This run uses the ASAP7 PDK with modified .lib files. The gates' delay, capacitance and power values were changed, so the results differ from those of the original ASAP7. The other PDK files (.lef, .gds, wire RC) are unchanged.

$ cat src/rtl/multicycle_control.sv
// Multicycle datapath controller: FSM sequencing fetch/decode/execute phases,
// with a bounded memory handshake, sticky fault reporting and a retired-instruction counter.
module multicycle_control #(
    parameter int unsigned MEM_TIMEOUT = 15,
    parameter int unsigned CNT_W       = 32
) (
    input  logic             clk,
    input  logic             reset,
    input  logic [5:0]       OpCode,
    input  logic             mem_ready,
    output logic             PCWrite,
    output logic             PCWriteCond,
    output logic             IorD,
    output logic             MemRead,
    output logic             MemWrite,
    output logic             IRWrite,
    output logic             MemtoReg,
    output logic             ALUSrcA,
    output logic             RegWrite,
    output logic             RegDst,
    output logic [1:0]       ALUOp,
    output logic [1:0]       ALUSrcB,
    output logic [1:0]       PCSource,
    output logic [3:0]       state,
    output logic             fault,
    output logic [1:0]       fault_code,
    output logic [CNT_W-1:0] instr_count
);

    typedef enum logic [3:0] {
        S_IDLE     = 4'd0,
        S_FETCH    = 4'd1,
        S_DECODE   = 4'd2,
        S_MEM_ADDR = 4'd3,
        S_MEM_RD   = 4'd4,
        S_MEM_WB   = 4'd5,
        S_MEM_WR   = 4'd6,
        S_R_EX     = 4'd7,
        S_R_WB     = 4'd8,
        S_BRANCH   = 4'd9,
        S_JUMP     = 4'd10,
        S_ADDI_EX  = 4'd11,
        S_ANDI_EX  = 4'd12,
        S_IMM_WB   = 4'd13,
        S_FAULT    = 4'd15
    } state_t;

    localparam logic [5:0] OP_RTYPE = 6'b000000;
    localparam logic [5:0] OP_LW    = 6'b100011;
    localparam logic [5:0] OP_SW    = 6'b101011;
    localparam logic [5:0] OP_BEQ   = 6'b000100;
    localparam logic [5:0] OP_J     = 6'b000010;
    localparam logic [5:0] OP_ADDI  = 6'b001000;
    localparam logic [5:0] OP_ANDI  = 6'b001100;
    localparam logic [7:0] TIMEOUT  = 8'(MEM_TIMEOUT);

    state_t           state_q, state_d;
    logic [7:0]       wait_q, wait_d;
    logic             fault_q, fault_d;
    logic [1:0]       code_q, code_d;
    logic [CNT_W-1:0] cnt_q, cnt_d;
    logic             timed_out;

    // mem_ready on the timeout cycle takes priority, so it is tested first in each memory state.
    assign timed_out = (wait_q == TIMEOUT) && !mem_ready;

    always_comb begin
        state_d     = state_q;
        PCWrite     = 1'b0;
        PCWriteCond = 1'b0;
        IorD        = 1'b0;
        MemRead     = 1'b0;
        MemWrite    = 1'b0;
        IRWrite     = 1'b0;
        MemtoReg    = 1'b0;
        ALUSrcA     = 1'b0;
        RegWrite    = 1'b0;
        RegDst      = 1'b0;
        ALUOp       = 2'b00;
        ALUSrcB     = 2'b00;
        PCSource    = 2'b00;
        case (state_q)
            S_IDLE: state_d = S_FETCH;
            S_FETCH: begin
                MemRead = 1'b1;
                ALUSrcB = 2'b01;
                IRWrite = mem_ready;
                PCWrite = mem_ready;
                if (mem_ready)      state_d = S_DECODE;
                else if (timed_out) state_d = S_FAULT;
            end
            S_DECODE: begin
                ALUSrcB = 2'b11;
                case (OpCode)
                    OP_RTYPE:     state_d = S_R_EX;
                    OP_LW, OP_SW: state_d = S_MEM_ADDR;
                    OP_BEQ:       state_d = S_BRANCH;
                    OP_J:         state_d = S_JUMP;
                    OP_ADDI:      state_d = S_ADDI_EX;
                    OP_ANDI:      state_d = S_ANDI_EX;
                    default:      state_d = S_FAULT;
                endcase
            end
            S_MEM_ADDR: begin
                ALUSrcA = 1'b1;
                ALUSrcB = 2'b10;
                state_d = (OpCode == OP_LW) ? S_MEM_RD : S_MEM_WR;
            end
            S_MEM_RD: begin
                MemRead = 1'b1;
                IorD    = 1'b1;
                if (mem_ready)      state_d = S_MEM_WB;
                else if (timed_out) state_d = S_FAULT;
            end
            S_MEM_WB: begin
                RegWrite = 1'b1;
                MemtoReg = 1'b1;
                state_d  = S_FETCH;
            end
            S_MEM_WR: begin
                MemWrite = 1'b1;
                IorD     = 1'b1;
                if (mem_ready)      state_d = S_FETCH;
                else if (timed_out) state_d = S_FAULT;
            end
            S_R_EX: begin
                ALUSrcA = 1'b1;
                ALUOp   = 2'b10;
                state_d = S_R_WB;
            end
            S_R_WB: begin
                RegWrite = 1'b1;
                RegDst   = 1'b1;
                state_d  = S_FETCH;
            end
            S_BRANCH: begin
                ALUSrcA     = 1'b1;
                ALUOp       = 2'b01;
                PCWriteCond = 1'b1;
                PCSource    = 2'b01;
                state_d     = S_FETCH;
            end
            S_JUMP: begin
                PCWrite  = 1'b1;
                PCSource = 2'b10;
                state_d  = S_FETCH;
            end
            S_ADDI_EX, S_ANDI_EX: begin
                ALUSrcA = 1'b1;
                ALUSrcB = 2'b10;
                ALUOp   = (state_q == S_ANDI_EX) ? 2'b11 : 2'b00;
                state_d = S_IMM_WB;
            end
            S_IMM_WB: begin
                RegWrite = 1'b1;
                state_d  = S_FETCH;
            end
            S_FAULT: state_d = S_FAULT;
            default: state_d = S_IDLE;
        endcase
    end

    always_comb begin
        wait_d  = wait_q;
        fault_d = fault_q;
        code_d  = code_q;
        cnt_d   = cnt_q;
        // Any state change clears the counter, which covers entry to every memory state.
        if (state_d != state_q)
            wait_d = '0;
        else if ((state_q inside {S_FETCH, S_MEM_RD, S_MEM_WR}) && !mem_ready)
            wait_d = wait_q + 8'd1;
        if (state_d == S_FAULT && state_q != S_FAULT) begin
            fault_d = 1'b1;
            code_d  = (state_q == S_DECODE) ? 2'b01 : 2'b10;
        end
        if (state_d == S_FETCH &&
            (state_q inside {S_MEM_WB, S_MEM_WR, S_R_WB, S_BRANCH, S_JUMP, S_IMM_WB}))
            cnt_d = cnt_q + CNT_W'(1);
    end

    always_ff @(posedge clk or posedge reset) begin
        if (reset) begin
            state_q <= S_IDLE;
            wait_q  <= '0;
            fault_q <= 1'b0;
            code_q  <= 2'b00;
            cnt_q   <= '0;
        end else begin
            state_q <= state_d;
            wait_q  <= wait_d;
            fault_q <= fault_d;
            code_q  <= code_d;
            cnt_q   <= cnt_d;
        end
    end

    assign state       = state_q;
    assign fault       = fault_q;
    assign fault_code  = code_q;
    assign instr_count = cnt_q;

endmodule

$ cat config.mk
export PLATFORM = asap7
export DESIGN_NAME = multicycle_control
export DESIGN_NICKNAME = d
export VERILOG_FILES = /design/src/rtl/multicycle_control.sv
export SDC_FILE = /design/constraint.sdc
export NUM_CORES = 1
export LEC_CHECK = 0
export ABC_AREA = 0
export BUFFER_PORTS_ARGS = -buffer_cell BUFx2_ASAP7_75t_R
export CORE_UTILIZATION = 25
export CORNER = WC
export CTS_BUF_LIST = BUFx16f_ASAP7_75t_R
export CTS_CLUSTER_DIAMETER = 50
export DETAILED_ROUTE_END_ITERATION = 7
export PLACE_DENSITY = 0.49
export SLEW_MARGIN = 20
export SYNTH_ARGS = -nofsm -noshare
export SYNTH_HDL_FRONTEND = slang
export SYNTH_SLANG_ARGS = --single-unit
export WC_NLDM_LIB_FILES = /design/modified/asap7sc7p5t_AO_RVT_SS_nldm_211120.lib /design/modified/asap7sc7p5t_INVBUF_RVT_SS_nldm_220122.lib /design/modified/asap7sc7p5t_OA_RVT_SS_nldm_211120.lib /design/modified/asap7sc7p5t_SIMPLE_RVT_SS_nldm_211120.lib /design/modified/asap7sc7p5t_SEQ_RVT_SS_nldm_220123.lib
$ cat constraint.sdc
# times in ps, capacitances in fF
create_clock -name clk -period 1320 [get_ports clk]
set_input_delay 198 -clock clk [delete_from_list [all_inputs] [get_ports clk]]
set_output_delay 198 -clock clk [all_outputs]
set_load 1 [all_outputs]
$ cat asap7_excerpts/config.mk
# Some lines of asap7/config.mk
# The design's config.mk overrides what is set with ?=.
export DONT_USE_CELLS          = *x1p*_ASAP7* *xp*_ASAP7*
export DONT_USE_CELLS          += SDF* ICG*
export MIN_ROUTING_LAYER       ?= M2
export MIN_CLK_ROUTING_LAYER   ?= M4
export MAX_ROUTING_LAYER       ?= M7
$ cat asap7_excerpts/tech.lef
# Some lines of asap7/lef/asap7_tech_1x_201209.lef
LAYER M2
  TYPE ROUTING ;
  DIRECTION HORIZONTAL ;
  WIDTH 0.018 ;
  PITCH 0.045 0.036 ;
END M2
LAYER M3
  TYPE ROUTING ;
  DIRECTION VERTICAL ;
  PITCH 0.036 ;
  WIDTH 0.018 ;
END M3
LAYER M4
  TYPE ROUTING ;
  DIRECTION HORIZONTAL ;
  PITCH 0.048 ;
  WIDTH 0.024 ;
END M4
LAYER M5
  TYPE ROUTING ;
  DIRECTION VERTICAL ;
  PITCH 0.048 ;
  WIDTH 0.024 ;
END M5
LAYER M6
  TYPE ROUTING ;
  DIRECTION HORIZONTAL ;
  PITCH 0.064 ;
  WIDTH 0.032 ;
END M6
LAYER M7
  TYPE ROUTING ;
  DIRECTION VERTICAL ;
  PITCH 0.064 ;
  WIDTH 0.032 ;
  TYPE ROUTING ;
  DIRECTION VERTICAL ;
END M7
# Some lines of asap7/lef/asap7sc7p5t_28_R_1x_220121a.lef
SITE asap7sc7p5t
  CLASS CORE ;
  SIZE 0.054 BY 0.270 ;
END asap7sc7p5t
$ cat asap7_excerpts/setRC.tcl
# Some lines of asap7/setRC.tcl
# Resistance in kohm and capacitance in fF, per um of wire. Final timing uses extracted values instead.
set_layer_rc -layer M2 -resistance 4.62311E-02 -capacitance 1.84542E-01
set_layer_rc -layer M3 -resistance 3.63251E-02 -capacitance 1.53955E-01
set_layer_rc -layer M4 -resistance 2.03083E-02 -capacitance 1.89434E-01
set_layer_rc -layer M5 -resistance 1.93005E-02 -capacitance 1.71593E-01
set_layer_rc -layer M6 -resistance 1.18619E-02 -capacitance 1.76146E-01
set_layer_rc -layer M7 -resistance 1.25311E-02 -capacitance 1.47030E-01
set_wire_rc -signal -resistance 3.23151E-02 -capacitance 1.73323E-01
set_wire_rc -clock -resistance 5.13971E-02 -capacitance 1.44549E-01
$ cat asap7_excerpts/modified/cells.lib
/* Modified .lib (not the original ASAP7 values) */
/* An excerpt, not the whole library; the values are the modified ones that the flow read. Cells:
   for some kinds of gate, the type with the most total area after synthesis of run 1. Some cells of
   the worst setup path after synthesis of run 1 are included. Some of that path's arcs have their
   delay table, with only the index points near the path's slews and loads. Of an arc's conditions,
   only those that set its delay on the path are kept. The other tables are samples, cut to their
   first index points. All files have the units and conditions of the first. Everything else is left
   out. */
/* /design/modified/asap7sc7p5t_AO_RVT_SS_nldm_211120.lib (modified) */
library (asap7sc7p5t_AO_RVT_SS_nldm_211120) {
  delay_model : table_lookup;
  capacitive_load_unit (1,ff);
  leakage_power_unit : "1pW";
  time_unit : "1ps";
  voltage_unit : "1V";
  nom_voltage : 0.63;
  lu_table_template (delay_template_7x7_x1) {
    variable_1 : input_net_transition;
    variable_2 : total_output_net_capacitance;
  }
  cell (AOI211x1_ASAP7_75t_R) {
    area : 0.17496;
    pin (Y) {
      direction : output;
      function : "(!A1 * !B * !C) + (!A2 * !B * !C)";
      max_capacitance : 46.08;
      timing () {
        related_pin : "C";
        timing_sense : negative_unate;
        timing_type : combinational;
        when : "(!A1 * A2 * !B)";
        cell_rise (delay_template_7x7_x1) {
          index_1 ("20, 40");
          index_2 ("0.72, 1.44, 2.88");
          values ( \
            "25.8069, 34.1324, 50.3261", \
            "31.6539, 40.7247, 56.9551" \
          );
        }
      }
    }
    pin (A1) {
      direction : input;
      capacitance : 0.692265;
      rise_capacitance : 0.689902;
      fall_capacitance : 0.692265;
    }
    pin (A2) {
      direction : input;
      capacitance : 0.767004;
      rise_capacitance : 0.758359;
      fall_capacitance : 0.767004;
    }
    pin (B) {
      direction : input;
      capacitance : 0.746306;
      rise_capacitance : 0.738358;
      fall_capacitance : 0.746306;
    }
    pin (C) {
      direction : input;
      capacitance : 0.823012;
      rise_capacitance : 0.823012;
      fall_capacitance : 0.820418;
    }
  }
  cell (AOI221x1_ASAP7_75t_R) {
    area : 0.20412;
    leakage_power () {
      value : 1208.11;
    }
    pin (Y) {
      direction : output;
      function : "(!A1 * !B1 * !C) + (!A1 * !B2 * !C) + (!A2 * !B1 * !C) + (!A2 * !B2 * !C)";
      max_capacitance : 46.08;
    }
    pin (A1) {
      direction : input;
      capacitance : 0.747004;
      rise_capacitance : 0.736034;
      fall_capacitance : 0.747004;
    }
    pin (A2) {
      direction : input;
      capacitance : 0.705912;
      rise_capacitance : 0.702361;
      fall_capacitance : 0.705912;
    }
    pin (B1) {
      direction : input;
      capacitance : 0.748142;
      rise_capacitance : 0.740583;
      fall_capacitance : 0.748142;
    }
    pin (B2) {
      direction : input;
      capacitance : 0.711832;
      rise_capacitance : 0.709181;
      fall_capacitance : 0.711832;
    }
    pin (C) {
      direction : input;
      capacitance : 0.743125;
      rise_capacitance : 0.743125;
      fall_capacitance : 0.741584;
    }
  }
}
/* /design/modified/asap7sc7p5t_INVBUF_RVT_SS_nldm_220122.lib (modified) */
library (asap7sc7p5t_INVBUF_RVT_SS_nldm_211120) {
  lu_table_template (delay_template_7x7_x1) {
    variable_1 : input_net_transition;
    variable_2 : total_output_net_capacitance;
  }
  cell (BUFx2_ASAP7_75t_R) {
    area : 0.0729;
    leakage_power () {
      value : 1640.73;
    }
    pin (Y) {
      direction : output;
      function : "A";
      max_capacitance : 92.16;
      timing () {
        related_pin : "A";
        timing_sense : positive_unate;
        timing_type : combinational;
        cell_fall (delay_template_7x7_x1) {
          index_1 ("40, 80, 160");
          index_2 ("2.88, 5.76");
          values ( \
            "75.0044, 88.224", \
            "94.1657, 107.894", \
            "119.434, 133.882" \
          );
        }
      }
    }
    pin (A) {
      direction : input;
      capacitance : 0.49637;
      rise_capacitance : 0.49637;
      fall_capacitance : 0.496248;
    }
  }
  cell (BUFx3_ASAP7_75t_R) {
    area : 0.08748;
    pin (Y) {
      direction : output;
      function : "A";
      max_capacitance : 92.16;
      timing () {
        related_pin : "A";
        timing_sense : positive_unate;
        timing_type : combinational;
        cell_rise (delay_template_7x7_x1) {
          index_1 ("10, 20, 40, 80, 160");
          index_2 ("1.44, 2.88, 5.76, 11.52");
          values ( \
            "39.2865, 45.6014, 56.8643, 78.1213", \
            "45.6004, 51.8735, 63.1208, 84.3704", \
            "56.8656, 63.211, 74.4077, 95.6422", \
            "73.1647, 79.7718, 91.2643, 112.661", \
            "95.8089, 103.079, 114.945, 136.25" \
          );
        }
      }
    }
    pin (A) {
      direction : input;
      capacitance : 0.575953;
      rise_capacitance : 0.575903;
      fall_capacitance : 0.575953;
    }
  }
  cell (INVx1_ASAP7_75t_R) {
    area : 0.04374;
    leakage_power () {
      value : 544.512;
    }
    pin (Y) {
      direction : output;
      function : "!A";
      max_capacitance : 46.08;
      timing () {
        related_pin : "A";
        timing_sense : negative_unate;
        timing_type : combinational;
        cell_rise (delay_template_7x7_x1) {
          index_1 ("5, 10, 20");
          index_2 ("0.72, 1.44, 2.88");
          values ( \
            "17.9842, 26.4682, 43.2204", \
            "21.187, 29.7294, 46.5009", \
            "27.5301, 36.2521, 53.0612" \
          );
        }
      }
    }
    pin (A) {
      direction : input;
      capacitance : 0.596129;
      rise_capacitance : 0.596129;
      fall_capacitance : 0.595455;
    }
  }
}
/* /design/modified/asap7sc7p5t_OA_RVT_SS_nldm_211120.lib (modified) */
library (asap7sc7p5t_OA_RVT_SS_nldm_211120) {
  lu_table_template (delay_template_7x7_x1) {
    variable_1 : input_net_transition;
    variable_2 : total_output_net_capacitance;
  }
  cell (OA22x2_ASAP7_75t_R) {
    area : 0.1458;
    pin (Y) {
      direction : output;
      function : "(A1 * B1) + (A1 * B2) + (A2 * B1) + (A2 * B2)";
      max_capacitance : 92.16;
      timing () {
        related_pin : "B2";
        timing_sense : positive_unate;
        timing_type : combinational;
        when : "(A1 * !A2 * !B1)";
        cell_rise (delay_template_7x7_x1) {
          index_1 ("20, 40");
          index_2 ("1.44, 2.88");
          values ( \
            "43.2822, 50.3604", \
            "49.4013, 56.4474" \
          );
        }
      }
    }
    pin (A1) {
      direction : input;
      capacitance : 0.369022;
      rise_capacitance : 0.36601;
      fall_capacitance : 0.369022;
    }
    pin (A2) {
      direction : input;
      capacitance : 0.396871;
      rise_capacitance : 0.396823;
      fall_capacitance : 0.396871;
    }
    pin (B1) {
      direction : input;
      capacitance : 0.336347;
      rise_capacitance : 0.336347;
      fall_capacitance : 0.336062;
    }
    pin (B2) {
      direction : input;
      capacitance : 0.374738;
      rise_capacitance : 0.374738;
      fall_capacitance : 0.370943;
    }
  }
  cell (OAI21x1_ASAP7_75t_R) {
    area : 0.11664;
    leakage_power () {
      value : 1603.74;
    }
    pin (Y) {
      direction : output;
      function : "(!A1 * !A2) + (!B)";
      max_capacitance : 46.08;
    }
    pin (A1) {
      direction : input;
      capacitance : 0.750615;
      rise_capacitance : 0.750615;
      fall_capacitance : 0.74349;
    }
    pin (A2) {
      direction : input;
      capacitance : 0.638288;
      rise_capacitance : 0.638288;
      fall_capacitance : 0.636924;
    }
    pin (B) {
      direction : input;
      capacitance : 0.852319;
      rise_capacitance : 0.851647;
      fall_capacitance : 0.852319;
    }
  }
}
/* /design/modified/asap7sc7p5t_SIMPLE_RVT_SS_nldm_211120.lib (modified) */
library (asap7sc7p5t_SIMPLE_RVT_SS_nldm_211120) {
  lu_table_template (delay_template_7x7_x1) {
    variable_1 : input_net_transition;
    variable_2 : total_output_net_capacitance;
  }
  power_lut_template (power_template_7x7_x1) {
    variable_1 : input_transition_time;
    variable_2 : total_output_net_capacitance;
  }
  cell (AND2x2_ASAP7_75t_R) {
    area : 0.08748;
    leakage_power () {
      value : 1468;
    }
    pin (Y) {
      direction : output;
      function : "(A * B)";
      max_capacitance : 92.16;
    }
    pin (A) {
      direction : input;
      capacitance : 0.349047;
      rise_capacitance : 0.349047;
      fall_capacitance : 0.34098;
    }
    pin (B) {
      direction : input;
      capacitance : 0.382503;
      rise_capacitance : 0.382113;
      fall_capacitance : 0.382503;
    }
  }
  cell (AND3x1_ASAP7_75t_R) {
    area : 0.08748;
    pin (Y) {
      direction : output;
      function : "(A * B * C)";
      max_capacitance : 46.08;
      timing () {
        related_pin : "C";
        timing_sense : positive_unate;
        timing_type : combinational;
        cell_rise (delay_template_7x7_x1) {
          index_1 ("40, 80");
          index_2 ("0.72, 1.44");
          values ( \
            "72.1592, 82.4717", \
            "82.8471, 93.4486" \
          );
        }
      }
    }
    pin (A) {
      direction : input;
      capacitance : 0.427961;
      rise_capacitance : 0.426696;
      fall_capacitance : 0.427961;
    }
    pin (B) {
      direction : input;
      capacitance : 0.398684;
      rise_capacitance : 0.398684;
      fall_capacitance : 0.391548;
    }
    pin (C) {
      direction : input;
      capacitance : 0.398068;
      rise_capacitance : 0.398068;
      fall_capacitance : 0.389552;
    }
  }
  cell (AND4x1_ASAP7_75t_R) {
    area : 0.10206;
    pin (Y) {
      direction : output;
      function : "(A * B * C * D)";
      max_capacitance : 46.08;
      timing () {
        related_pin : "B";
        timing_sense : positive_unate;
        timing_type : combinational;
        cell_rise (delay_template_7x7_x1) {
          index_1 ("40, 80");
          index_2 ("0.72, 1.44");
          values ( \
            "86.37, 97.6444", \
            "100.739, 112.445" \
          );
        }
      }
    }
    pin (A) {
      direction : input;
      capacitance : 0.431388;
      rise_capacitance : 0.430874;
      fall_capacitance : 0.431388;
    }
    pin (B) {
      direction : input;
      capacitance : 0.398534;
      rise_capacitance : 0.398534;
      fall_capacitance : 0.391663;
    }
    pin (C) {
      direction : input;
      capacitance : 0.395701;
      rise_capacitance : 0.395701;
      fall_capacitance : 0.387635;
    }
    pin (D) {
      direction : input;
      capacitance : 0.410655;
      rise_capacitance : 0.410655;
      fall_capacitance : 0.401546;
    }
  }
  cell (NAND2x1_ASAP7_75t_R) {
    area : 0.08748;
    leakage_power () {
      value : 734.328;
    }
    pin (Y) {
      direction : output;
      function : "(!A) + (!B)";
      max_capacitance : 46.08;
      timing () {
        related_pin : "A";
        timing_sense : negative_unate;
        timing_type : combinational;
        cell_rise (delay_template_7x7_x1) {
          index_1 ("5, 10");
          index_2 ("0.72, 1.44, 2.88");
          values ( \
            "20.0779, 26.4444, 38.909", \
            "22.2834, 28.7045, 41.2208" \
          );
        }
      }
    }
    pin (A) {
      direction : input;
      capacitance : 1.01739;
      rise_capacitance : 1.01739;
      fall_capacitance : 0.981662;
    }
    pin (B) {
      direction : input;
      capacitance : 1.01689;
      rise_capacitance : 1.01679;
      fall_capacitance : 1.01689;
    }
  }
  cell (NOR2x1_ASAP7_75t_R) {
    area : 0.08748;
    leakage_power () {
      value : 1271.38;
    }
    pin (Y) {
      direction : output;
      function : "(!A * !B)";
      max_capacitance : 46.08;
      timing () {
        related_pin : "A";
        timing_sense : negative_unate;
        timing_type : combinational;
        cell_rise (delay_template_7x7_x1) {
          index_1 ("5, 10");
          index_2 ("0.72, 1.44");
          values ( \
            "18.8253, 25.103", \
            "21.0287, 27.3529" \
          );
        }
      }
    }
    pin (A) {
      direction : input;
      capacitance : 0.68635;
      rise_capacitance : 0.666557;
      fall_capacitance : 0.68635;
    }
    pin (B) {
      direction : input;
      capacitance : 0.697627;
      rise_capacitance : 0.697627;
      fall_capacitance : 0.69637;
    }
  }
  cell (OR4x1_ASAP7_75t_R) {
    area : 0.10206;
    leakage_power () {
      value : 588.781;
    }
    pin (Y) {
      direction : output;
      function : "(A) + (B) + (C) + (D)";
      max_capacitance : 46.08;
      timing () {
        related_pin : "A";
        timing_sense : positive_unate;
        timing_type : combinational;
        cell_rise (delay_template_7x7_x1) {
          index_1 ("5, 10, 20");
          index_2 ("0.72, 1.44");
          values ( \
            "20.1065, 25.1963", \
            "22.0611, 27.1518", \
            "25.7489, 30.8502" \
          );
        }
      }
      internal_power () {
        related_pin : "D";
        rise_power (power_template_7x7_x1) {
          index_1 ("5, 10");
          index_2 ("0.72, 1.44, 2.88");
          values ( \
            "0.0932793, 0.0965188, 0.099171", \
            "0.0911854, 0.0943511, 0.0971719" \
          );
        }
      }
    }
    pin (A) {
      direction : input;
      capacitance : 0.393331;
      rise_capacitance : 0.393331;
      fall_capacitance : 0.391331;
    }
    pin (B) {
      direction : input;
      capacitance : 0.362015;
      rise_capacitance : 0.357472;
      fall_capacitance : 0.362015;
    }
    pin (C) {
      direction : input;
      capacitance : 0.359156;
      rise_capacitance : 0.353542;
      fall_capacitance : 0.359156;
    }
    pin (D) {
      direction : input;
      capacitance : 0.372712;
      rise_capacitance : 0.365857;
      fall_capacitance : 0.372712;
    }
  }
  cell (TIEHIx1_ASAP7_75t_R) {
    area : 0.04374;
    leakage_power () {
      value : 0.857675;
    }
    pin (H) {
      direction : output;
      function : "1";
    }
  }
  cell (XNOR2x2_ASAP7_75t_R) {
    area : 0.16038;
    leakage_power () {
      value : 2000.78;
    }
    pin (Y) {
      direction : output;
      function : "(A * B) + (!A * !B)";
      max_capacitance : 92.16;
      timing () {
        related_pin : "A";
        timing_sense : positive_unate;
        timing_type : combinational;
        when : "B";
        cell_rise (delay_template_7x7_x1) {
          index_1 ("5, 10");
          index_2 ("1.44, 2.88, 5.76");
          values ( \
            "46.7276, 55.3511, 70.2512", \
            "48.6668, 57.2934, 72.1949" \
          );
        }
      }
      internal_power () {
        related_pin : "B";
        when : "!A";
        rise_power (power_template_7x7_x1) {
          index_1 ("5, 10, 20");
          index_2 ("1.44, 2.88");
          values ( \
            "0.459246, 0.465798", \
            "0.455043, 0.461458", \
            "0.450898, 0.45735" \
          );
        }
      }
    }
    pin (A) {
      direction : input;
      capacitance : 0.99241;
      rise_capacitance : 0.991515;
      fall_capacitance : 0.99241;
    }
    pin (B) {
      direction : input;
      capacitance : 0.94467;
      rise_capacitance : 0.94467;
      fall_capacitance : 0.851013;
    }
  }
}
/* /design/modified/asap7sc7p5t_SEQ_RVT_SS_nldm_220123.lib (modified) */
library (asap7sc7p5t_SEQ_RVT_SS_nldm_220123) {
  lu_table_template (delay_template_7x7) {
    variable_1 : input_net_transition;
    variable_2 : total_output_net_capacitance;
  }
  power_lut_template (passive_power_template_7x1) {
    variable_1 : input_transition_time;
  }
  cell (DFFASRHQNx1_ASAP7_75t_R) {
    area : 0.37908;
    leakage_power () {
      value : 3443.78;
    }
    pin (QN) {
      direction : output;
      function : "IQN";
      max_capacitance : 46.08;
      timing () {
        related_pin : "CLK";
        timing_sense : non_unate;
        timing_type : rising_edge;
        cell_fall (delay_template_7x7) {
          index_1 ("5, 10");
          index_2 ("5.76, 11.52");
          values ( \
            "159.288, 201.101", \
            "161.646, 203.505" \
          );
        }
      }
    }
    pin (CLK) {
      direction : input;
      capacitance : 0.451341;
      rise_capacitance : 0.451341;
      fall_capacitance : 0.450732;
      internal_power () {
        when : "(!D * !RESETN * !SETN * !QN)";
        rise_power (passive_power_template_7x1) {
          index_1 ("5, 10");
          values ( \
            "0.199532, 0.198054" \
          );
        }
      }
    }
    pin (D) {
      direction : input;
      capacitance : 0.548923;
      rise_capacitance : 0.548923;
      fall_capacitance : 0.542561;
    }
    pin (RESETN) {
      direction : input;
      capacitance : 0.732186;
      rise_capacitance : 0.732186;
      fall_capacitance : 0.729109;
    }
    pin (SETN) {
      direction : input;
      capacitance : 1.06747;
      rise_capacitance : 1.06747;
      fall_capacitance : 1.06694;
    }
    ff (IQN,IQNN) {
      clear : "!SETN";
      clocked_on : "CLK";
      next_state : "!D";
      preset : "!RESETN";
    }
  }
}
Results with the modified .lib:
# After elaboration in Yosys (flattened, before gate mapping)
# Index checks and enable logic that the tools add are counted.
# totals
latch_bits	0
memories	0
ff_bits	47
output_inout_bits	55
romBits	0
ramBits	0
# classes
add_sub_neg	2
eq_ne	25
n_lt_le_gt_ge	0
div	0
bitwise	0
n_reduce_logical	18
multipliers	0
shift	0
muxes	24
# op_table
op	n
case mux 4 bit (9 select lines)	1
adder 32 x 1 -> 32 bit, second input constant	1
== test 4 bit, second input constant	8
case mux 4 bit (6 select lines)	1
== test 4 x 3 -> 1 bit, second input constant	4
2-to-1 mux 4 bit	4
2-to-1 mux 8 bit	2
== test 6 x 4 -> 1 bit, second input constant	2
== test 6 bit, second input constant	2
case mux 2 bit (3 select lines)	2
2-to-1 mux 1 bit	9
adder 8 x 1 -> 8 bit, second input constant	1
== test 4 x 1 -> 1 bit, second input constant	2
== test 4 x 2 -> 1 bit, second input constant	2
== test 8 x 4 -> 1 bit, second input constant	1
OR reduction 2 bit	4
== test 6 x 2 -> 1 bit, second input constant	1
== test 6 x 3 -> 1 bit, second input constant	1
zero test 6 bit	1
2-to-1 mux 2 bit	3
nonzero test 6 bit	1
OR reduction 3 bit	2
OR reduction 6 bit	1
OR reduction 5 bit	1
9 further kinds	12

# Depth between registers and ports, before layout
# Gate-level depths: netlist of run 1.
# depth
ltp_word	7
mapped_depth	11
depth_no_buf	7

# Worst setup path after synthesis of run 1
# Ideal clock, no wire load.
# synth_path
path_type	register to register
from	reg state_q[3], in the netlist state[3]
to	reg wait_q[0]
setup_slack_ps	564.9
required_ps	1274.5
synth_period_minus_slack_ps	755.1
arrival_ps	709.7
path_stages_with_launch	9
cell_sequence	DFFASRHQNx1 BUFx2 OA211x2 AOI211x1 AND3x1 OA22x2 BUFx3 AND4x1 BUFx3
# synth_via
elab_chain_len	5
word_cells_on_any_way	27
classes_between	15 x eq/ne; 6 x mux; 6 x reduce/logical
# synth_rtl
element	line	source
start: declaration	57	state_t state_q, state_d;
start signal: assignment	190	state_q <= state_d;
== test 4 x 3 -> 1 bit, or another cell as far along	82	case (state_q)
OR reduction 6 bit (no line), or another cell as far along	--	
case mux 4 bit (9 select lines)	82	
!= test 4 bit	169	if (state_d != state_q)
2-to-1 mux 8 bit / nonzero test 2 bit (equally long branches)	--	
end signal: assignment	191	wait_q <= wait_d;
end: declaration	58	logic [7:0] wait_q, wait_d;
# Parallel ways exist; a longest one is shown, timed or not.
# A chain may end at the register's enable or synchronous reset.

# Final worst setup path of run 1
# layout_path
from	reg state_q[1], in the netlist state[1]
to	out ALUSrcA
# layout_via
elab_chain_len	3
word_cells_on_any_way	7
classes_between	5 x eq/ne; 1 x mux; 1 x reduce/logical
# layout_rtl
element	line	source
== test 4 bit, or another cell as far along	82	
OR reduction 5 bit (no line) *	--	
2-to-1 mux 1 bit *	82	
end: declaration	18	output logic ALUSrcA,
# Every way passes the cells marked *; elsewhere a longest branch is shown, timed or not.

# Cells and area after synthesis of run 1, for the excerpt's cell types
# synth_cell_usage
lib_cell	n	area_um2
DFFASRHQNx1	47	17.817
XNOR2x2	24	3.849
OR4x1	22	2.245
INVx1	44	1.925
BUFx2	19	1.385
AND2x2	15	1.312
AND4x1	12	1.225
OAI21x1	10	1.166
AOI221x1	5	1.021
NAND2x1	11	0.962
NOR2x1	10	0.875
AND3x1	9	0.787
BUFx3	9	0.787
AOI211x1	2	0.350
OA22x2	1	0.146
TIEHIx1	1	0.044
other types (24)	90	10.789
total	331	46.685

# Slew, load and delay along the worst setup path after synthesis of run 1
# Ideal clock, no wire load.
# synth_path_start
path_type	register to register
launch_clock_arrival_ps	0.0
# synth_path_arcs
lib_cell	pins	edge_in_out	input_transition_ps	load_fF	cell_delay_ps
DFFASRHQNx1	CLK to QN	rise to fall	0.0	6.33	161.0
BUFx2	A to Y	fall to fall	117.9	4.34	113.3
OA211x2	B to Y	fall to fall	54.7	0.82	82.4
AOI211x1	C to Y	fall to rise	26.0	2.12	43.8
AND3x1	C to Y	rise to rise	70.2	0.37	75.2
OA22x2	B2 to Y	rise to rise	29.0	0.58	41.8
BUFx3	A to Y	rise to rise	18.4	3.77	54.3
AND4x1	B to Y	rise to rise	40.9	0.58	84.4
BUFx3	A to Y	rise to rise	41.2	0.55	53.4
# synth_path_end
arrival_ps	709.7
required_ps	1274.5
setup_slack_ps	564.9

Results with the modified .lib:
==> flow_summary.rst, run 1 <==
.. list-table::
   :header-rows: 1

   * - Metric
     - Value
   * - Worst-margin pin slew
     - between 200 and 250 ps
   * - Aggregate global routing overflow
     - 0
   * - Final critical path time including I/O delays and setup
     - roughly 900 ps
   * - Capturing point of the worst reg2reg path
     - instr_count[8]$_DFFE_PP0P_
   * - Part of the cycle the worst path needs
     - 0.6874
   * - Remaining antenna violation count
     - 0
   * - Top cell type by total area after synthesis
     - DFFASRHQNx1
   * - Number of cells traversed by the worst hold path
     - 1
   * - Placement-stage worst setup slack
     - approximately 430 ps
   * - Top-area cell type share of the netlist area
     - 0.3816
   * - Largest cells by area after synthesis
     - DFFASRHQNx1 (38%), XNOR2x2 (8.2%), OR4x1 (4.8%)
   * - Accumulated negative setup slack
     - 0 ps
   * - Series of cell instances along the critical path
     - BUFx3, INVx1, AND2x2, AO21x1, AO21x1, BUFx2
   * - Startpoint of the worst hold path
     - fault_code[1]$_DFFE_PP0P_
   * - Final routed DRC violation total
     - 0
   * - Drt pass-1 iters
     - 3
   * - Number of endpoints with negative hold slack in the final report
     - 0
   * - WL M2
     - 387 µm
   * - Mapped Cells
     - about 330
   * - Endpoints failing setup
     - 0
   * - Critical Path Start Type
     - flop
   * - Vias in the first global route
     - approximately 3000
   * - Die Outline Area
     - about 250 µm²
   * - Sinks on Clock Net
     - 47
   * - GR Util All Layers
     - 0.04633
   * - Total number of nets in the final design
     - between 400 and 500
   * - Top-level I/O count
     - 64
   * - Initial Utilization
     - 0.2541
   * - Run status
     - finished clean
   * - Number of buffers inserted for hold repair after clock tree synthesis
     - 0
   * - Mapped Area
     - approximately 47 µm²
   * - Number of core rows
     - 50
   * - Num CTS Buffers
     - 5
   * - Setup slack of the most critical reg-to-reg path
     - between 400 and 500 ps
   * - Achievable frequency
     - between 1000 and 1500 MHz
   * - Count of routing violations after the opening detailed-route iteration
     - 47
   * - Peak supply drop
     - 646.0 µV
   * - Maximum number of buffers from clock root to sink
     - 2
   * - Sequential area share after synthesis
     - 0.3816
   * - Most instantiated flip-flop cell in the synthesis netlist
     - DFFASRHQNx1
   * - Placed wire-length estimate
     - roughly 710 µm
   * - Most frequent standard cell in the layout excluding fill and tap cells
     - BUFx2
   * - Number of pins exceeding their max-slew limit in the final report
     - 0
   * - Routed length per instance
     - ~1.8 µm
   * - Count of H-tree levels built during CTS
     - 2
   * - Total length of routed M4 wires
     - about 78 µm
   * - Most common cell on crit path
     - AO21x1
   * - Vias
     - 3272
   * - CTS clock-pin slew for the worst setup and hold paths
     - about 28 ps
   * - Worst-case clock skew
     - ~6.8 ps
   * - Die Height
     - 15.67 µm
   * - TritonCTS clock tree
     - done
   * - RSZ-0062 raised after global routing
     - no
   * - Worst setup margin
     - roughly 410 ps
   * - Number of setup buffers added after CTS
     - 0
   * - Clock insertion delay at the later pin of the skew report
     - slightly above 100 ps
   * - Synthesized flop and latch total
     - 47
   * - Remaining max-slew budget at the tightest pin
     - 0.3117
   * - Post-DR vias/cell
     - around 6.3
   * - Signal arrival time at the worst endpoint
     - ~710 ps
   * - Synth Area per Inst
     - 0.1410 µm²
   * - Power density over the cells
     - around 2500 nW/µm²
   * - Post-synth ARST share
     - 1.000
   * - Arithmetic-cell share of the synthesized area counting full adders, half adders and majority gates
     - 0
   * - Number of resized instances in the post-cts repair step
     - 0
   * - Delay of the slowest critical-path stage
     - 148 ps
   * - Depth of the most critical reg-to-reg path
     - 7
   * - Min-Delay Path Class
     - flop to flop
   * - Count of maximum capacitance violations
     - 0
   * - Chip Width
     - ~16 µm
   * - YS warnings
     - 1
   * - Critical path start-end classification
     - flop to output pin
   * - Leakage power of the design
     - approximately 0.45 µW
   * - Worst min-delay path endpoint
     - fault_code[1]$_DFFE_PP0P_
   * - Global-route wire length before repair
     - 1.499 mm
   * - Startpoint of the worst setup timing path
     - state[1]$_DFF_PP0_
   * - Largest family of logic cells by synthesized area
     - simple AND/OR/NAND/NOR gates
   * - XOR/XNOR Fraction of Synth Area
     - 0.1106
   * - Largest net degree at the start of global routing
     - 22
   * - Number of port buffers
     - 63
   * - Compound-Gate Fraction of Synth Area
     - 0.1227
   * - Final routed wirelength across all metal layers
     - ~940 µm
   * - Slowest cell on the critical path
     - INVx1
   * - Fraction of final layout cells with drive strength greater than 1
     - 0.3602
   * - CP Max Fanout
     - 21
   * - Top library cells by usage in the layout, fill and taps aside
     - BUFx2 (63), DFFASRHQNx1 (47), TIEHIx1 (47)
   * - Clk Tree Root Cell
     - BUFx16f
   * - Data required, critical path
     - between 1000 and 1500 ps
   * - Ant diodes
     - 0
   * - Critical path endpoint category
     - output pin
   * - Area of the core region
     - around 180 µm²
   * - Synth cell types
     - 40
   * - Placer's final routability congestion estimate
     - around 0.52
   * - M3 layer wire length in the routed design
     - ~440 µm
   * - Layout Area Growth over Synthesis
     - 19.36%
   * - Origin of the critical flop-to-flop path
     - state[1]$_DFF_PP0_
   * - Simple-gate share of the synthesized area
     - 0.2680
==> metrics by stage <==
step | cells | hold slack (ps) | util | total power, µW | cell area (µm²)
3_3_place_gp | 510 | 111.1 | 0.2910 | 109.9 | 53.45
5_1_grt | 522 | 112.1 | 0.3033 | 148.5 | 55.72
3_5_place_dp | 514 | 111.5 | 0.2935 | 110.7 | 53.92
4_1_cts | 522 | 111.5 | 0.3033 | 142.4 | 55.72
6_report | 522 | 108.8 | 0.3033 | 141.3 | 55.72
2_1_floorplan | 377 | 105.1 | - | 102.3 | 48.70
==> routing by layer <==
layer  vias to the layer above  track usage  share of wire
M1                        1253            -              -
M2                        1832       0.1066           0.41
M3                         160      0.08859           0.47
M4                          27      0.01691          0.083
M5                           0      0.01440          0.029
M6                           0            0              0
M7                           -            0              0
==> worst max-delay path by stage <==
stage	to	slack, ps	cells past startpoint
finish	ALUSrcA	413	6
global route	ALUSrcA	370	6
CTS	ALUSrcA	413	6
detailed placement	instr_count[12]$_DFFE_PP0P_	427	7
global placement	instr_count[4]$_DFFE_PP0P_	440	7
floorplan	wait_q[0]$_DFFE_PP0P_	565	8
==> area by class of cell <==
type                       count  area [µm²]
multi-input combinational    200       23.40
clock buffer                   5       1.604
clock inverter                 3      0.2041
tap                          100       2.916
fill                         863       128.0
timing repair buffer          71       5.409
inverter                      49       2.318
sequential                    47       17.82
tie                           47       2.056
==> worst max-delay path, delay by kind of cell, from the launching register on <==
kind | cells | cell delay [ps]
flops | 1 | 105
simple gates | 1 | 122
buf+inv | 3 | 300
compound gates | 2 | 80
==> flip-flops by register name, summed over array words and instances (netlist names) <==
name	count
state	4
instr_count	32
fault_code	2
wait_q	8
fault	1
==> power breakdown <==
part,switching [µW],internal [µW]
clock,12.8,18.4
sequential,4.04,29.0
combinational,41.8,34.7
==> Yosys cell counts, types with 5 or more instances <==
master and count:
AND3x1 9, XNOR2x2 24, OR5x1 13, AO21x1 7, OR4x1 22, NAND2x1 11
INVx1 44, OA21x2 5, NOR2x1 10, BUFx2 19, AND4x1 12, OR2x2 5
OAI21x1 10, BUFx3 9, AND2x2 15, XOR2x2 6, DFFASRHQNx1 47, AOI221x1 5
OR3x1 21
==> kinds of logic (layout without fill, tap and decap cells) <==
| group | count (synthesis) | in the layout |
|---|---|---|
| AOI/OAI and AO/OA | 43 | 43 |
| xor gates and xnor gates | 32 | 32 |
| DFF | 47 | 47 |
| other | 1 | 47 |
| buffers and inverters | 83 | 128 |
| and+or+nand+nor | 125 | 125 |
Power figures use the tool's default switching activity.
==> run 2, diff against run 1 <==
ABC_AREA = 1   (was 0)
PLACE_DENSITY = 0.48   (was 0.49)
clock period = 930 ps   (was 1320 ps; I/O delays follow)
Results with the modified .lib:
==> run 2 against run 1 <==
Via count grew 15%. Combinational power down 94%. Routed wire length up 19%. Worst hold slack lost 3.5 ps. Clock-buffer cell count unchanged. Critical endpoint is now instr_count[24]$_DFFE_PP0P_. Largest cell class unchanged.
==> flow_summary.rst, run 2 <==
.. list-table::
   :header-rows: 1

   * - Metric
     - Value
   * - Post-synth ARST share
     - 1.000
   * - RSZ-0062 raised after global routing
     - no
   * - Top library cells by usage in the layout, fill and taps aside
     - BUFx2 (63), NOR2x1 (57), INVx1 (54)
   * - Top-area cell type share of the netlist area
     - 0.3241
   * - Vias in the first global route
     - roughly 3600
   * - Drt pass-1 iters
     - 3
   * - Top cell type by total area after synthesis
     - DFFASRHQNx1
   * - Placer's final routability congestion estimate
     - roughly 0.55
   * - Int Pwr
     - ~54 µW
   * - Most instantiated flip-flop cell in the synthesis netlist
     - DFFASRHQNx1
   * - Placed wire-length estimate
     - around 880 µm
   * - Total number of nets in the final design
     - around 530
   * - Depth of the most critical reg-to-reg path
     - 9
   * - Top-level I/O count
     - 64
   * - Most frequent standard cell in the layout excluding fill and tap cells
     - BUFx2
   * - Startpoint of the worst hold path
     - fault_code[1]$_DFFE_PP0P_
   * - Final critical path time including I/O delays and setup
     - ~830 ps
   * - YS warnings
     - 1
   * - Initial Utilization
     - 0.2549
   * - Achievable frequency
     - approximately 1200 MHz
   * - Fraction of final layout cells with drive strength greater than 1
     - 0.2615
   * - Endpoints failing setup
     - 0
   * - Sinks on Clock Net
     - 47
   * - Number of endpoints with negative hold slack in the final report
     - 0
   * - Clk Tree Root Cell
     - BUFx16f
   * - Final hold slack
     - about 110 ps
   * - Post-DR vias/cell
     - roughly 6
   * - Critical Path Start Type
     - flop
   * - Leakage power of the design
     - 0.6339 µW
   * - Mapped Area
     - about 55 µm²
   * - Worst min-delay path endpoint
     - fault_code[1]$_DFFE_PP0P_
   * - Largest net degree at the start of global routing
     - 48
   * - CP Max Fanout
     - 27
   * - Final routed DRC violation total
     - 0
   * - Clock insertion delay at the later pin of the skew report
     - approximately 100 ps
   * - Reg power frac
     - 0.335
   * - CTS clock-pin slew for the worst setup and hold paths
     - about 30 ps
   * - Number of cells traversed by the worst hold path
     - 1
   * - Capturing point of the worst reg2reg path
     - instr_count[24]$_DFFE_PP0P_
   * - Area of the core region
     - ~220 µm²
   * - Run status
     - finished clean
   * - Mapped Cells
     - between 400 and 500
   * - Num CTS Buffers
     - 5
   * - Most frequent cell after synthesis
     - NOR2x1
   * - Final routed wirelength across all metal layers
     - ~1.1 mm
   * - Number of core rows
     - 54
   * - Number of setup buffers added after CTS
     - 0
   * - Net switching power of the design
     - roughly 24 µW
   * - Number of port buffers
     - 63
   * - Critical path endpoint category
     - flop
   * - Ant diodes
     - 0
   * - Leading cell types by count after synthesis
     - NOR2x1 (57), INVx1 (55), DFFASRHQNx1 (47), NAND2x1 (36), OAI21x1 (33)
   * - Power density over the cells
     - about 1200 nW/µm²
   * - Die Height
     - about 17 µm
   * - Synthesized flop and latch total
     - 47
   * - Global-route wire length before repair
     - roughly 1.8 mm
   * - Sequential area share after synthesis
     - 0.3241
   * - Peak supply drop
     - about 850 µV
   * - Count of H-tree levels built during CTS
     - 2
   * - Routed length per instance
     - between 1.5 and 2 µm
   * - Signal arrival time at the worst endpoint
     - ~890 ps
   * - Count of routing violations after the opening detailed-route iteration
     - 34
   * - TritonCTS clock tree
     - done
   * - Aggregate global routing overflow
     - 0
   * - Number of pins exceeding their max-slew limit in the final report
     - 0
   * - Clock share of power
     - 0.609
   * - Number of resized instances in the post-cts repair step
     - 0
   * - Flip-flop count of the largest register, all copies and words added
     - 32
   * - Synth cell types
     - 33
   * - Critical path start-end classification
     - flop to flop
   * - Synth Area per Inst
     - roughly 0.13 µm²
   * - Min-Delay Path Class
     - flop to flop
   * - Die Outline Area
     - between 200 and 300 µm²
   * - Origin of the critical flop-to-flop path
     - state[0]$_DFF_PP0_
   * - Part of the cycle the worst path needs
     - 0.8959
   * - GR Util All Layers
     - 0.04883
   * - Setup slack of the most critical reg-to-reg path
     - between 90 and 100 ps
   * - Data required, critical path
     - 989 ps
   * - Worst-case clock skew
     - approximately 7 ps
   * - Maximum number of buffers from clock root to sink
     - 2
   * - Chip Width
     - between 15 and 20 µm
   * - Switching part of the total power
     - 0.3067
   * - Remaining max-slew budget at the tightest pin
     - 0.3206
   * - Count of maximum capacitance violations
     - 0
   * - Accumulated negative setup slack
     - 0 ps
   * - Layout Area Growth over Synthesis
     - 17.85%
   * - Number of buffers inserted for hold repair after clock tree synthesis
     - 0
   * - Worst-margin pin slew
     - 217.4 ps
   * - Vias
     - 3765
   * - Largest cells by area after synthesis
     - DFFASRHQNx1 (32%), NOR2x1 (9.1%), NOR3x1 (7.3%)
   * - Remaining antenna violation count
     - 0
   * - Combinational cell fraction of total power
     - 0.056
[run 2: cell families after synthesis]
group	after synthesis	synth area share
AO/OA/AOI/OAI	83	0.1673
AND/OR/NAND/NOR	182	0.3384
flip-flops	47	0.3241
buffers and inverters	81	0.09865
other	1	0.0007955
XOR/XNOR	24	0.07080
[run 2: stage by stage]
| step | instance area (µm²) | instances | utilization | total power (µW) | setup WS [ps] |
|---|---|---|---|---|---|
| after global placement | 62.90 | 620 | 0.2916 | 31.58 | 116.2 |
| final | 64.79 | 628 | 0.3004 | 78.89 | 96.83 |
| after global routing | 64.79 | 628 | 0.3004 | 81.90 | 65.84 |
| after floorplan | 56.99 | 464 | - | 30.36 | 213.9 |
| after CTS | 64.79 | 628 | 0.3004 | 80.13 | 96.43 |
| after detailed placement | 62.90 | 620 | 0.2916 | 31.61 | 102.1 |
[run 2: final cells by class]
type	count	area [µm²]
Inverter	61	2.974
Fill cell	1023	150.9
Clock inverter	3	0.2916
Clock buffer	5	1.604
Multi-Input combinational cell	289	31.70
Timing Repair Buffer	68	5.205
Tie cell	47	2.056
Sequential cell	47	17.82
Tap cell	108	3.149
[run 2: worst max path at each step]
stage | cells after the start | start | to | slack, ps
after CTS | 9 | state[0]$_DFF_PP0_ | instr_count[13]$_DFFE_PP0P_ | 96
final | 9 | state[0]$_DFF_PP0_ | instr_count[24]$_DFFE_PP0P_ | 97
after detailed placement | 9 | state[0]$_DFF_PP0_ | instr_count[24]$_DFFE_PP0P_ | 102
after global placement | 9 | state[0]$_DFF_PP0_ | instr_count[24]$_DFFE_PP0P_ | 116
after floorplan | 10 | state[3]$_DFF_PP0_ | instr_count[26]$_DFFE_PP0P_ | 214
after global routing | 10 | state[0]$_DFF_PP0_ | instr_count[3]$_DFFE_PP0P_ | 66
[run 2: layer usage]
layer,global-route usage,vias to the layer above,wire length (µm)
M7,0,-,0
M6,0,0,0
M5,0.01019,0,21
M4,0.02022,29,84
M3,0.09528,131,534
M2,0.1126,2107,476
M1,-,1498,-
[run 2: worst max-delay path, stage by stage (launching register included)]
cell and delay, ps:
DFFASRHQNx1 202, NOR2x2 92, INVx3 62, NOR2x2 77, INVx4 46, OAI21x1 40
OR3x1 71, BUFx6f 96, NOR2x2 38, XOR2x1 55
[run 2: power groups by stage]
stage	combinational [µW]	sequential (µW)	clock, µW
finish	4.42	26.4	48.1
detailed placement	4.44	27.2	0
CTS	4.44	26.4	49.3
floorplan	3.13	27.2	0
global placement	4.41	27.2	0
global route	4.80	26.4	50.7
==> run 3, diff against run 2 <==
CORE_MARGIN = 1.2   (was not set)
Results with the modified .lib:
==> run 3 against run 2 <==
Highest routed layer unchanged. Worst setup slack lost 38 ps. Sequential power is essentially flat. Final cell count grew 0.32%. First-iteration DRC count grew to 3.1 times the previous value. Largest cell class unchanged. Sequential cell count is the same. Die area grew 4.8%. Sequential share of layout area is essentially flat.
==> flow_summary.rst, run 3 (synthesis gave the netlist of run 2 again) <==
.. list-table::
   :header-rows: 1

   * - Metric
     - Value
   * - Critical path start-end classification
     - flop to flop
   * - Endpoints failing setup
     - 0
   * - Initial Utilization
     - 0.2558
   * - Power density over the cells
     - approximately 1200 nW/µm²
   * - Number of core rows
     - between 50 and 60
   * - Count of routing violations after the opening detailed-route iteration
     - around 110
   * - Num CTS Buffers
     - 5
   * - Critical Path Start Type
     - flop
   * - Remaining antenna violation count
     - 0
   * - Ant diodes
     - 0
   * - Final routed DRC violation total
     - 0
   * - Final critical path time including I/O delays and setup
     - 871.0 ps
   * - Die Height
     - approximately 17 µm
   * - Post-DR vias/cell
     - between 6 and 7
   * - CTS clock-pin slew for the worst setup and hold paths
     - about 29 ps
   * - Peak supply drop
     - 716.7 µV
   * - Routed length per instance
     - around 1.8 µm
   * - Flip-flop count of the largest register, all copies and words added
     - 32
   * - Most frequent standard cell in the layout excluding fill and tap cells
     - BUFx2
   * - Final routed wirelength across all metal layers
     - roughly 1.2 mm
   * - Delay of the slowest critical-path stage
     - between 200 and 250 ps
   * - Number of buffers inserted for hold repair after clock tree synthesis
     - 0
   * - RSZ-0062 raised after global routing
     - no
   * - Sinks on Clock Net
     - 47
   * - Placement-stage worst setup slack
     - roughly 56 ps
   * - Worst setup margin
     - approximately 59 ps
   * - Accumulated negative setup slack
     - 0 ps
   * - Drt pass-1 iters
     - 4
   * - Slowest cell on the critical path
     - DFFASRHQNx1
   * - Top library cells by usage in the layout, fill and taps aside
     - BUFx2 (63), NOR2x1 (57), INVx1 (54)
   * - GR Util All Layers
     - 0.04839
   * - Number of setup buffers added after CTS
     - 0
   * - Layout Area Growth over Synthesis
     - 17.90%
   * - TritonCTS clock tree
     - done
   * - Vias in the first global route
     - between 3000 and 4000
   * - Most common cell on crit path
     - NOR2x1
   * - Placed wire-length estimate
     - around 920 µm
   * - Count of maximum capacitance violations
     - 0
   * - Clock insertion delay at the later pin of the skew report
     - between 100 and 150 ps
   * - Min-Delay Path Class
     - flop to flop
   * - Critical path endpoint category
     - flop
   * - Data required, critical path
     - around 1000 ps
   * - Worst-case clock skew
     - 5.673 ps
   * - Number of resized instances in the post-cts repair step
     - 0
   * - Fillers
     - just over 1000
   * - Die Outline Area
     - about 300 µm²
   * - Chip Width
     - roughly 17 µm
   * - Top-level I/O count
     - 64
   * - Placer's final routability congestion estimate
     - between 0.5 and 0.6
   * - Layout Utilization
     - 0.3016
   * - Number of port buffers
     - 63
   * - Series of cell instances along the critical path
     - INVx5, NAND2x2, NOR2x1, OR3x1, NOR2x1, OR3x1, BUFx6f, NOR2x1, XOR2x2
   * - Worst-margin pin slew
     - ~220 ps
   * - Total number of nets in the final design
     - 530
   * - Area of the core region
     - 214.9 µm²
   * - Achievable frequency
     - roughly 1100 MHz
   * - Clk Tree Root Cell
     - BUFx16f
   * - Largest net degree at the start of global routing
     - 30
   * - Remaining max-slew budget at the tightest pin
     - 0.3039
   * - Number of endpoints with negative hold slack in the final report
     - 0
   * - Count of H-tree levels built during CTS
     - 2
   * - Part of the cycle the worst path needs
     - 0.9365
   * - Leakage power of the design
     - roughly 0.64 µW
   * - Fraction of final layout cells with drive strength greater than 1
     - 0.2644
   * - Aggregate global routing overflow
     - 0
   * - Vias
     - slightly below 4000
   * - Number of pins exceeding their max-slew limit in the final report
     - 0
   * - Signal arrival time at the worst endpoint
     - ~940 ps
   * - Crit path max-delay family
     - simple AND/OR/NAND/NOR gates
   * - Maximum number of buffers from clock root to sink
     - 2
   * - Global-route wire length before repair
     - roughly 1.9 mm
   * - Number of buffers and inverters on the critical path
     - 2
   * - CP Max Fanout
     - 20
   * - Run status
     - finished clean
[run 3: final timing paths]
kind	startpoint	cells past startpoint	slack [ps]	end
min	fault_code[1]$_DFFE_PP0P_	1	104	fault_code[1]$_DFFE_PP0P_
max	state[0]$_DFF_PP0_	9	59	instr_count[17]$_DFFE_PP0P_
max reg2reg	state[0]$_DFF_PP0_	9	59	instr_count[17]$_DFFE_PP0P_
min reg2reg	fault_code[1]$_DFFE_PP0P_	1	104	fault_code[1]$_DFFE_PP0P_
min in group asynchronous	reset	2	108	instr_count[21]$_DFFE_PP0P_
max in group asynchronous	reset	3	595	wait_q[0]$_DFFE_PP0P_
[run 3: cell type report]
cell class / instances / area [µm²] / area share
clock buffers: 5 / 1.604 / 0.02474
clock inverters: 3 / 0.1895 / 0.002924
inverters: 61 / 2.989 / 0.04611
multi-input cells: 289 / 31.70 / 0.4890
flip-flops and latches: 47 / 17.82 / 0.2749
well taps: 108 / 3.149 / 0.04858
tie cells: 47 / 2.056 / 0.03171
repair buffers: 70 / 5.322 / 0.08210
[run 3: per-stage QoR]
stage	power (µW)	cells	hold WS, ps	cell area [µm²]
detailed placement	31.60	622	107.1	63.03
CTS	77.48	630	107.3	64.82
global placement	31.54	622	107.2	63.01
finish	76.58	630	104.4	64.82
global route	79.46	630	110.6	64.82
floorplan	30.36	464	99.65	56.99
[run 3: per-layer routing]
layer  part of all wire  wire length [µm]  global-route usage
M4                0.071                82             0.02006
M2                 0.42               489              0.1086
M7                    0                 0                   0
M3                 0.49               567             0.09673
M5                0.019                22            0.009854
M6                    0                 0                   0
[run 3: worst reg2reg max path, delay by kind of cell (launching register included)]
kind | cells | stage delay [ps]
buf+inv | 2 | 198
flops | 1 | 205
simple gates | 6 | 350
xor+xnor | 1 | 86
[run 3: power breakdown]
group          internal [µW]  leakage (µW)  switching, µW
registers               26.3        0.0824        0.00910
clock network           26.0        0.0327           19.7
logic                  0.756         0.520           3.15
total                   53.1         0.635           22.9
